`src/rtl/param_countdown_timer.sv`:
```
// rtl/param_countdown_timer.sv - parametrised 1 Hz / 2 Hz strobe generator with loadable seconds countdown
//
// Purpose:
//   Free-running 1 Hz and 2 Hz one-cycle strobes derived from CLK_HZ,
//   plus a seconds countdown (IDLE -> RUN -> DONE) armed by start_timer.
//   Optional macro TIMER_PAUSE_EN adds a pause input that freezes the
//   prescalers and the countdown while in RUN.
//
// Ports:
//   clock          in   system clock, rising edge
//   reset          in   asynchronous, active-high; clears all state
//   start_timer    in   level: 1 = arm/run, 0 = abort/release
//   pause          in   (TIMER_PAUSE_EN only) freeze countdown while in RUN
//   value          in   countdown length in seconds, sampled on load only
//   one_hz_enable  out  one-cycle strobe every CLK_HZ cycles
//   two_hz_enable  out  one-cycle strobe every CLK_HZ/2 cycles
//   expired        out  countdown finished; held until start_timer drops
//   busy           out  high while counting (RUN)
//   remaining      out  seconds left (0 when not running)
module param_countdown_timer #(
  parameter int unsigned CLK_HZ        = 100_000_000,
  parameter int unsigned COUNT_W       = 4,
  parameter bit          SYNC_ON_START = 1'b1
) (
  input  logic               clock,
  input  logic               reset,
  input  logic               start_timer,
`ifdef TIMER_PAUSE_EN
  input  logic               pause,
`endif
  input  logic [COUNT_W-1:0] value,
  output logic               one_hz_enable,
  output logic               two_hz_enable,
  output logic               expired,
  output logic               busy,
  output logic [COUNT_W-1:0] remaining
);

  localparam int unsigned PRE_W = $clog2(CLK_HZ);
  localparam logic [PRE_W-1:0] ONE_MAX = PRE_W'(CLK_HZ - 1);
  localparam logic [PRE_W-1:0] TWO_MAX = PRE_W'(CLK_HZ / 2 - 1);

  typedef enum logic [1:0] {
    ST_IDLE = 2'd0,
    ST_RUN  = 2'd1,
    ST_DONE = 2'd2
  } state_t;

  state_t             state;
  state_t             state_next;
  logic [COUNT_W-1:0] remaining_next;
  logic [PRE_W-1:0]   one_cnt;
  logic [PRE_W-1:0]   two_cnt;
  logic               one_q;
  logic               two_q;
  logic               load;
  logic               freeze;
  logic               tick;

`ifdef TIMER_PAUSE_EN
  // Pause only has an effect while counting down.
  assign freeze = pause & (state == ST_RUN);
`else
  assign freeze = 1'b0;
`endif

  // Strobe registers are held (not cleared) during a freeze so that a tick
  // registered just before the pause is consumed once the pause lifts; the
  // visible strobes are masked meanwhile.
  assign one_hz_enable = one_q & ~freeze;
  assign two_hz_enable = two_q & ~freeze;
  assign tick          = one_hz_enable;

  assign busy    = (state == ST_RUN);
  assign expired = (state == ST_DONE);

  // Prescalers
  always_ff @(posedge clock or posedge reset) begin
    if (reset) begin
      one_cnt <= '0;
      two_cnt <= '0;
      one_q   <= 1'b0;
      two_q   <= 1'b0;
    end else if (SYNC_ON_START && load) begin
      // Restart both seconds so the first countdown second is a full one.
      one_cnt <= '0;
      two_cnt <= '0;
      one_q   <= 1'b0;
      two_q   <= 1'b0;
    end else if (!freeze) begin
      one_cnt <= (one_cnt == ONE_MAX) ? '0 : one_cnt + 1'b1;
      two_cnt <= (two_cnt == TWO_MAX) ? '0 : two_cnt + 1'b1;
      one_q   <= (one_cnt == ONE_MAX);
      two_q   <= (two_cnt == TWO_MAX);
    end
  end

  // State and count register
  always_ff @(posedge clock or posedge reset) begin
    if (reset) begin
      state     <= ST_IDLE;
      remaining <= '0;
    end else begin
      state     <= state_next;
      remaining <= remaining_next;
    end
  end

  // Next-state / next-count logic
  always_comb begin
    state_next     = state;
    remaining_next = remaining;
    load           = 1'b0;
    case (state)
      ST_IDLE: begin
        remaining_next = '0;
        if (start_timer) begin
          load           = 1'b1;
          // A zero request still runs for one full second.
          remaining_next = (value == '0) ? COUNT_W'(1) : value;
          state_next     = ST_RUN;
        end
      end
      ST_RUN: begin
        // Abort takes priority over a coincident tick.
        if (!start_timer) begin
          remaining_next = '0;
          state_next     = ST_IDLE;
        end else if (tick) begin
          // <= 1 rather than == 1 so the count can never wrap below zero.
          if (remaining <= COUNT_W'(1)) begin
            remaining_next = '0;
            state_next     = ST_DONE;
          end else begin
            remaining_next = remaining - 1'b1;
          end
        end
      end
      ST_DONE: begin
        remaining_next = '0;
        if (!start_timer) begin
          state_next = ST_IDLE;
        end
      end
      default: begin
        remaining_next = '0;
        state_next     = ST_IDLE;
      end
    endcase
  end

endmodule

```
`config.mk`:
```
export PLATFORM = ihp-sg13g2
export DESIGN_NAME = param_countdown_timer
export DESIGN_NICKNAME = d
export VERILOG_FILES = /design/src/rtl/param_countdown_timer.sv
export SDC_FILE = /design/constraint.sdc
export NUM_CORES = 1
export LEC_CHECK = 0
export BUFFER_PORTS_ARGS = -buffer_cell sg13g2_buf_4
export CAP_MARGIN = 10
export CORE_MARGIN = 20
export CORE_UTILIZATION = 65
export DETAILED_ROUTE_END_ITERATION = 16
export PLACE_DENSITY = 0.87
export SYNTH_ARGS = -nofsm -noshare
export SYNTH_HDL_FRONTEND = slang
export SYNTH_SLANG_ARGS = --single-unit
```
`constraint.sdc`:
```
create_clock -name clock -period 2.7 [get_ports clock]
set_clock_uncertainty 0.15 [all_clocks]
set_input_delay 0 -clock clock [delete_from_list [all_inputs] [get_ports clock]]
set_output_delay 0 -clock clock [all_outputs]
set_load 0.005 [all_outputs]
```
==> flow_summary.yaml, run 1 <==
detailed_routing:
  metal3_length_mm: 3.387
  detail_route.wl_per_cell_um: 22.70
  drc: 0
  wl_mm: 8.378
  route.metal4.wl_um: 253
  wl_metal2_mm: 4.737
  drtAntennaViolNets: 0
  dr.first_iter.drc_count: 211
  post_drt_via_cell_ratio: 6.385
  vias: 2356
  drt_first_pass_iters: 4
logic_synthesis:
  syn-num-nets: 330
  ys_types: 28
  synth_cells: 323
  synth_compound_area_share_pct: 3.120
  synthSimpleGateAreaFrac_pct: 27.32
  synth_comb_area_leader: "simple AND/OR/NAND/NOR gates"
  synth_mux_area_share_pct: 0.3218
  yosysWarnings: 1
  synth_area_um2: 5639
  synth_xor_xnor_area_share_pct: 12.36
  postSynthAreaPerCell_um2: 17.46
  yosysSeqAreaShare_pct: 53.86
  synth-seq-cells: 62
cts:
  postCtsHoldBufs: 6
  path_clk_slew_ps: 30
  cts_sinks: 62
  cts_resized: 0
  clk_latency_ps: 330
  cts_tree: "built"
  htree_levels: 4
  cts_setup_buffers: 0
  cts_max_path_buffers: 2
  root_buffer: "buf_4"
  cts_buffers: 17
place:
  placed_area_um2: 5873
  port-buffer-count: 14
  place_congestion: 0.4743
  dp_cells: 344
  dp_hpwl_mm: 5.854
floorplanning:
  dieArea_um2: 17730
  initial_core_util_pct: 70.02
  boundaryPins: 15
  die_h_um: 133.1
  core_area_um2: 8054
  fp-row-count: 23
  fp.dieW_um: 133.1
  taps: 0
min_path:
  holdCritPathClass: "input pin to register"
  hold-path-cell-count: 4
setup_path:
  crit_fanout: 7
  r2r_cells: 6
  critPathCaptureType: "register"
  critPathKind: "register to register"
  cp.arrival_ps: 1830
  crit_required_ps: 2750
  start_kind: "register"
pwr:
  power.net_switching_mw: 0.4483
  finalPower_mw: 2.370
  switching_share_pct: 18.92
  p_int_mw: 1.921
  pwr-share-clk_pct: 29.4
  seqPwrFrac_pct: 60.2
  combinationalPowerShare_pct: 10.4
  p_leak_nw: 149.7
  p_per_area_nw_per_um2: 371.8
  vdd_drop_max_mv: 2.136
sta:
  rsz0062_at_grt: "false"
  tns_ps: 0
  slew_headroom_pct: 84.55
  worst_pin_slew_ps: 387.5
  fin_crit_ps: 1775
  finalSetupViolCount: 0
  max_freq_mhz: 563.3
  final_max_slew_viol_count: 0
  finalHoldViolCount: 0
  period_share_pct: 65.75
  fin_hold_ws_ps: 82.49
  drv_fanout: 1
finish:
  mostFrequentLayoutCells: "dfrbpq_1, nor2_1, xor2_1, buf_1, nand4_1"
  instances_no_fill: 369
  nets: 376
  layout_commonest_cell: "dfrbpq_1"
  layout-drive-gt1-share_pct: 9.214
  final_area_um2: 6374
  antenna_cells: 0
  syn_to_final_growth_pct: 13.03
run_status:
  violations: "max-fanout violations"
  status: "finished, violations left"
run:
  max-cap-violations: 0
grt:
  grt_remaining_overflow: 0
  grt_pass1_wl_mm: 13.93
  grt_max_degree: 17
  antenna_found_initial: 0
  grtUsageTotal_pct: 6.968
  grt_pass1_vias: 2357
-- synth_stat cells --
library cell | count | area, µm²
buf_1 | 6 | 43.55
or4_1 | 2 | 29.03
a21oi_1 | 7 | 63.50
nor3_1 | 8 | 72.58
nor2b_1 | 1 | 9.072
nand3b_1 | 1 | 12.70
nor2_1 | 61 | 442.7
nand2b_1 | 5 | 45.36
nand2_1 | 19 | 137.9
buf_2 | 7 | 63.50
xor2_1 | 35 | 508.0
dfrbpq_1 | 62 | 3037
or3_1 | 5 | 63.50
nor2_2 | 1 | 10.89
buf_4 | 1 | 14.52
and4_1 | 5 | 72.58
nand3_1 | 19 | 172.4
nor4_2 | 2 | 43.55
and3_1 | 3 | 38.10
xnor2_1 | 13 | 188.7
and2_1 | 9 | 81.65
nand4_1 | 20 | 217.7
a22oi_1 | 2 | 21.70
o21ai_1 | 10 | 90.72
mux2_1 | 1 | 18.14
or2_1 | 4 | 36.29
nor4_1 | 5 | 54.43
inv_1 | 9 | 48.99
-- flip-flops by register name, indices dropped and copies added (netlist names) --
register,count
one_cnt,27
two_cnt,27
remaining,4
state,2
one_q,1
two_q,1
-- power by group through the flow --
stage	logic [mW]	clock network, mW	registers [mW]
final	0.247	0.697	1.43
after global routing	0.278	0.739	1.43
after CTS	0.245	0.707	1.42
after detailed placement	0.237	0	1.44
after global placement	0.230	0	1.43
after floorplan	0.155	0	1.42
-- metrics by stage --
step | util, % | setup WS (ps)
6_report | 79.14 | 924.8
4_1_cts | 79.14 | 953.8
3_5_place_dp | 72.92 | 946.4
5_1_grt | 79.14 | 796.7
3_3_place_gp | 72.92 | 1003
2_1_floorplan | - | 1255
-- per-layer routing --
metal	up-vias	track usage, %	part of all wire [%]
Metal1	1231	-	-
Metal2	1068	18.69	57
Metal3	57	10.25	40
Metal4	0	0	3.0
Metal5	-	0	0
-- worst max-delay path, cell delays in order, from the launching register on --
cell and delay (ps):
dfrbpq_1 230, nand4_1 360, nor4_2 180, nand4_1 180, o21ai_1 290, buf_1 210
a21oi_1 60
-- cells by family (layout without fill, tap and decap cells) --
group	after synthesis	in the layout
buf+inv	23	69
compound gates	19	19
simple gates	170	170
mux	1	1
xor+xnor	48	48
flops	62	62
-- layout make-up --
type	count	area [µm²]
Clock inverter	2	10.89
Timing Repair Buffer	41	453.6
Multi-Input combinational cell	238	2431
Clock buffer	17	391.9
Fill cell	295	1680
Inverter	9	48.99
Sequential cell	62	3037
-- worst paths after layout --
path	slack (ps)	start	to
setup / recovery	920	one_cnt[0]	one_cnt[26]
hold / removal	80	start_timer	state[1]
setup reg to reg	920	one_cnt[0]	one_cnt[26]
hold reg to reg	170	two_cnt[21]	two_cnt[21]
max in group asynchronous	1360	reset	two_cnt[26]
min in group asynchronous	250	reset	one_cnt[20]
Power figures use the tool's default switching activity.
==> run 2: changes to the inputs <==
--- a/config.mk
+++ b/config.mk
@@ -5,12 +5,13 @@
 export SDC_FILE = /design/constraint.sdc
 export NUM_CORES = 1
 export LEC_CHECK = 0
+export ABC_AREA = 1
 export BUFFER_PORTS_ARGS = -buffer_cell sg13g2_buf_4
 export CAP_MARGIN = 10
 export CORE_MARGIN = 20
-export CORE_UTILIZATION = 65
+export CORE_UTILIZATION = 60
 export DETAILED_ROUTE_END_ITERATION = 16
-export PLACE_DENSITY = 0.87
+export PLACE_DENSITY = 0.82
 export SYNTH_ARGS = -nofsm -noshare
 export SYNTH_HDL_FRONTEND = slang
 export SYNTH_SLANG_ARGS = --single-unit
==> constraint.sdc (replaced) <==
create_clock -name clock -period 1.8 [get_ports clock]
set_clock_uncertainty 0.15 [all_clocks]
set_input_delay 0 -clock clock [delete_from_list [all_inputs] [get_ports clock]]
set_output_delay 0 -clock clock [all_outputs]
set_load 0.005 [all_outputs]
==> flow_summary.yaml, run 2 <==
cts:
  cts_sinks: 62
  cts_tree: "built"
  htree_levels: 4
  path_clk_slew_ps: 30
  cts_max_path_buffers: 2
  cts_buffers: 17
  clk_latency_ps: 330
  root_buffer: "buf_4"
pwr:
  p_leak_nw: 156.7
  p_per_area_nw_per_um2: 566.7
  vdd_drop_max_mv: 5.940
  finalPower_mw: 3.856
setup_path:
  worstSetupStartpoint: "two_cnt[1]"
  crit_required_ps: 1860
  critPathKind: "register to register"
  critPathCaptureType: "register"
  critical_path.endpoint: "two_cnt[25]"
  critical_path.slowest_cell: "dfrbpq_2"
  cp.arrival_ps: 2080
  r2r_cells: 17
  cp_slowest_stage_delay_ps: 190
  cp_top_family: "simple AND/OR/NAND/NOR gates"
  r2r_end: "two_cnt[25]"
  crit_fanout: 4
  cp_num_cells: 17
  cp_cell_sequence: "nand2_2, nor2b_2, buf_1, nand2_2, nor2b_2, nand2b_2, inv_4, nand2_2, nor3_2, nand4_1, nor3_2, nand3_1, buf_2, nor3_2, buf_1, nand2_1, nor2b_1"
  start_kind: "register"
  reg2reg_from: "two_cnt[1]"
  path_buf_inv: 4
  reg2reg_slack_ps: -220
sta:
  worst_pin_slew_ps: 257.3
  final_max_slew_viol_count: 0
  period_share_pct: 112.1
  finalSetupViolCount: 10
  finalHoldViolCount: 0
  drv_fanout: 1
  postLayoutSetupSlackWorst_ps: -217.6
  fin_hold_ws_ps: 115.6
  rsz0062_at_grt: "true"
  fin_crit_ps: 2018
  max_freq_mhz: 495.6
  slew_headroom_pct: 89.74
  tns_ps: -863.4
detailed_routing:
  route.metal4.wl_um: 928
  drt_first_pass_iters: 4
  wl_mm: 10.50
  metal3_length_mm: 3.868
  post_drt_via_cell_ratio: 5.949
  dr.first_iter.drc_count: 207
  detail_route.wl_per_cell_um: 22.30
  vias: 2802
  drtAntennaViolNets: 0
  drc: 0
  wl_metal2_mm: 5.705
logic_synthesis:
  postSynthAreaPerCell_um2: 15.67
  synth_cells: 340
  post-synth-top-count-cell: "nor2_1"
  synth_area_um2: 5329
  yosysSeqAreaShare_pct: 57.00
  synth_commonest_cells: "nor2_1, dfrbpq_1, inv_1"
  synth_area_leader_cell: "dfrbpq_1"
  syn-num-nets: 347
  synth-seq-cells: 62
  ys_types: 23
  yosysWarnings: 1
  synthTopCellsByArea: "dfrbpq_1, nor2_1, nor3_1"
  yosysTopAreaCellShare_pct: 57.00
  synthFlopType: "dfrbpq_1"
finish:
  nets: 478
  layout-drive-gt1-share_pct: 17.83
  mostFrequentLayoutCells: "buf_1, nor2_1, dfrbpq_1, inv_1, nor3_1"
  antenna_cells: 0
  syn_to_final_growth_pct: 27.68
  top_regs: "one_cnt x27, two_cnt x27, remaining x4"
  instances_no_fill: 471
  layout_commonest_cell: "buf_1"
grt:
  grtUsageTotal_pct: 8.616
  grt_max_degree: 17
  grt_pass1_vias: 2777
  grt_pass1_wl_mm: 17.06
  antenna_found_initial: 0
  grt_remaining_overflow: 0
place:
  place_worst_setup_slack_ps: -79.37
  dp_hpwl_mm: 5.724
  place_congestion: 0.5069
  port-buffer-count: 14
  dp_cells: 375
floorplanning:
  dieArea_um2: 18020
  core_area_um2: 8535
  fp.dieW_um: 134.2
  fp-row-count: 24
  boundaryPins: 15
  taps: 0
  die_h_um: 134.2
  initial_core_util_pct: 62.44
run_status:
  status: "finished, violations left"
  violations: "max-fanout violations, negative setup slack"
min_path:
  holdCritPathClass: "input pin to register"
run:
  max-cap-violations: 0
run 2: cell count changes after synthesis, moves of 10 or more:
cell and delta:
nand4_1 -12, inv_1 +40, nor3_1 +37, xnor2_1 -11
nand2_1 +14, xor2_1 -35, nand3_1 -10
run 2: power by group:
part | internal (mW) | switching, mW | total, mW
Combinational | 0.299 | 0.347 | 0.646
Clock | 0.672 | 0.379 | 1.05
Sequential | 2.09 | 0.0730 | 2.16
Total | 3.06 | 0.798 | 3.86
run 2: worst reg2reg max path, stage by stage, from the launching register on:
cell and delay [ps]:
dfrbpq_2 190, nand2_2 60, nor2b_2 60, buf_1 90, nand2_2 60, nor2b_2 70
nand2b_2 70, inv_4 30, nand2_2 50, nor3_2 90, nand4_1 180, nor3_2 130
nand3_1 120, buf_2 110, nor3_2 150, buf_1 120, nand2_1 70, nor2b_1 80
run 2: cells by family after synthesis:
kind of cell | share of synthesized area (%)
buffers and inverters | 5.890
XOR/XNOR | 0.5448
AND/OR/NAND/NOR | 32.72
AO/OA/AOI/OAI | 3.845
flip-flops | 57.00
run 2: routing by layer:
layer | track usage (%) | part of all wire (%) | up-vias
Metal5 | 0 | 0 | -
Metal4 | 1.514 | 8.8 | 0
Metal3 | 11.33 | 37 | 142
Metal2 | 23.42 | 54 | 1245
Metal1 | - | - | 1415
run 2: area by class of cell:
cell class	instances	area, µm²
Multi-Input combinational cell	223	2027
Sequential cell	62	3043
Inverter	50	284.9
Fill cell	334	1731
Clock buffer	17	391.9
Clock inverter	2	10.89
Timing Repair Buffer	117	1047
run 2: worst min path at each step:
| stage | cells past startpoint | start | end |
|---|---|---|---|
| floorplan | 2 | value[3] | remaining[3] |
| finish | 4 | start_timer | state[1] |
| detailed placement | 3 | value[3] | remaining[3] |
| global placement | 3 | value[3] | remaining[3] |
| global route | 4 | start_timer | state[1] |
| CTS | 4 | start_timer | state[1] |
run 2: timing repair:
item	CTS	global route
hold buffers	8	0
endpoints found under the setup margin	6	26
pin swaps	5	13
setup buffers	72	18
hold endpoints to repair	15	0
gates resized for setup	5	23
run 2: stage by stage:
step | instance area, µm² | util [%]
after floorplan | 5329 | -
after global placement | 5688 | 66.65
after detailed placement | 5688 | 66.65
after CTS | 6755 | 79.15
after global routing | 6804 | 79.72
final | 6804 | 79.72
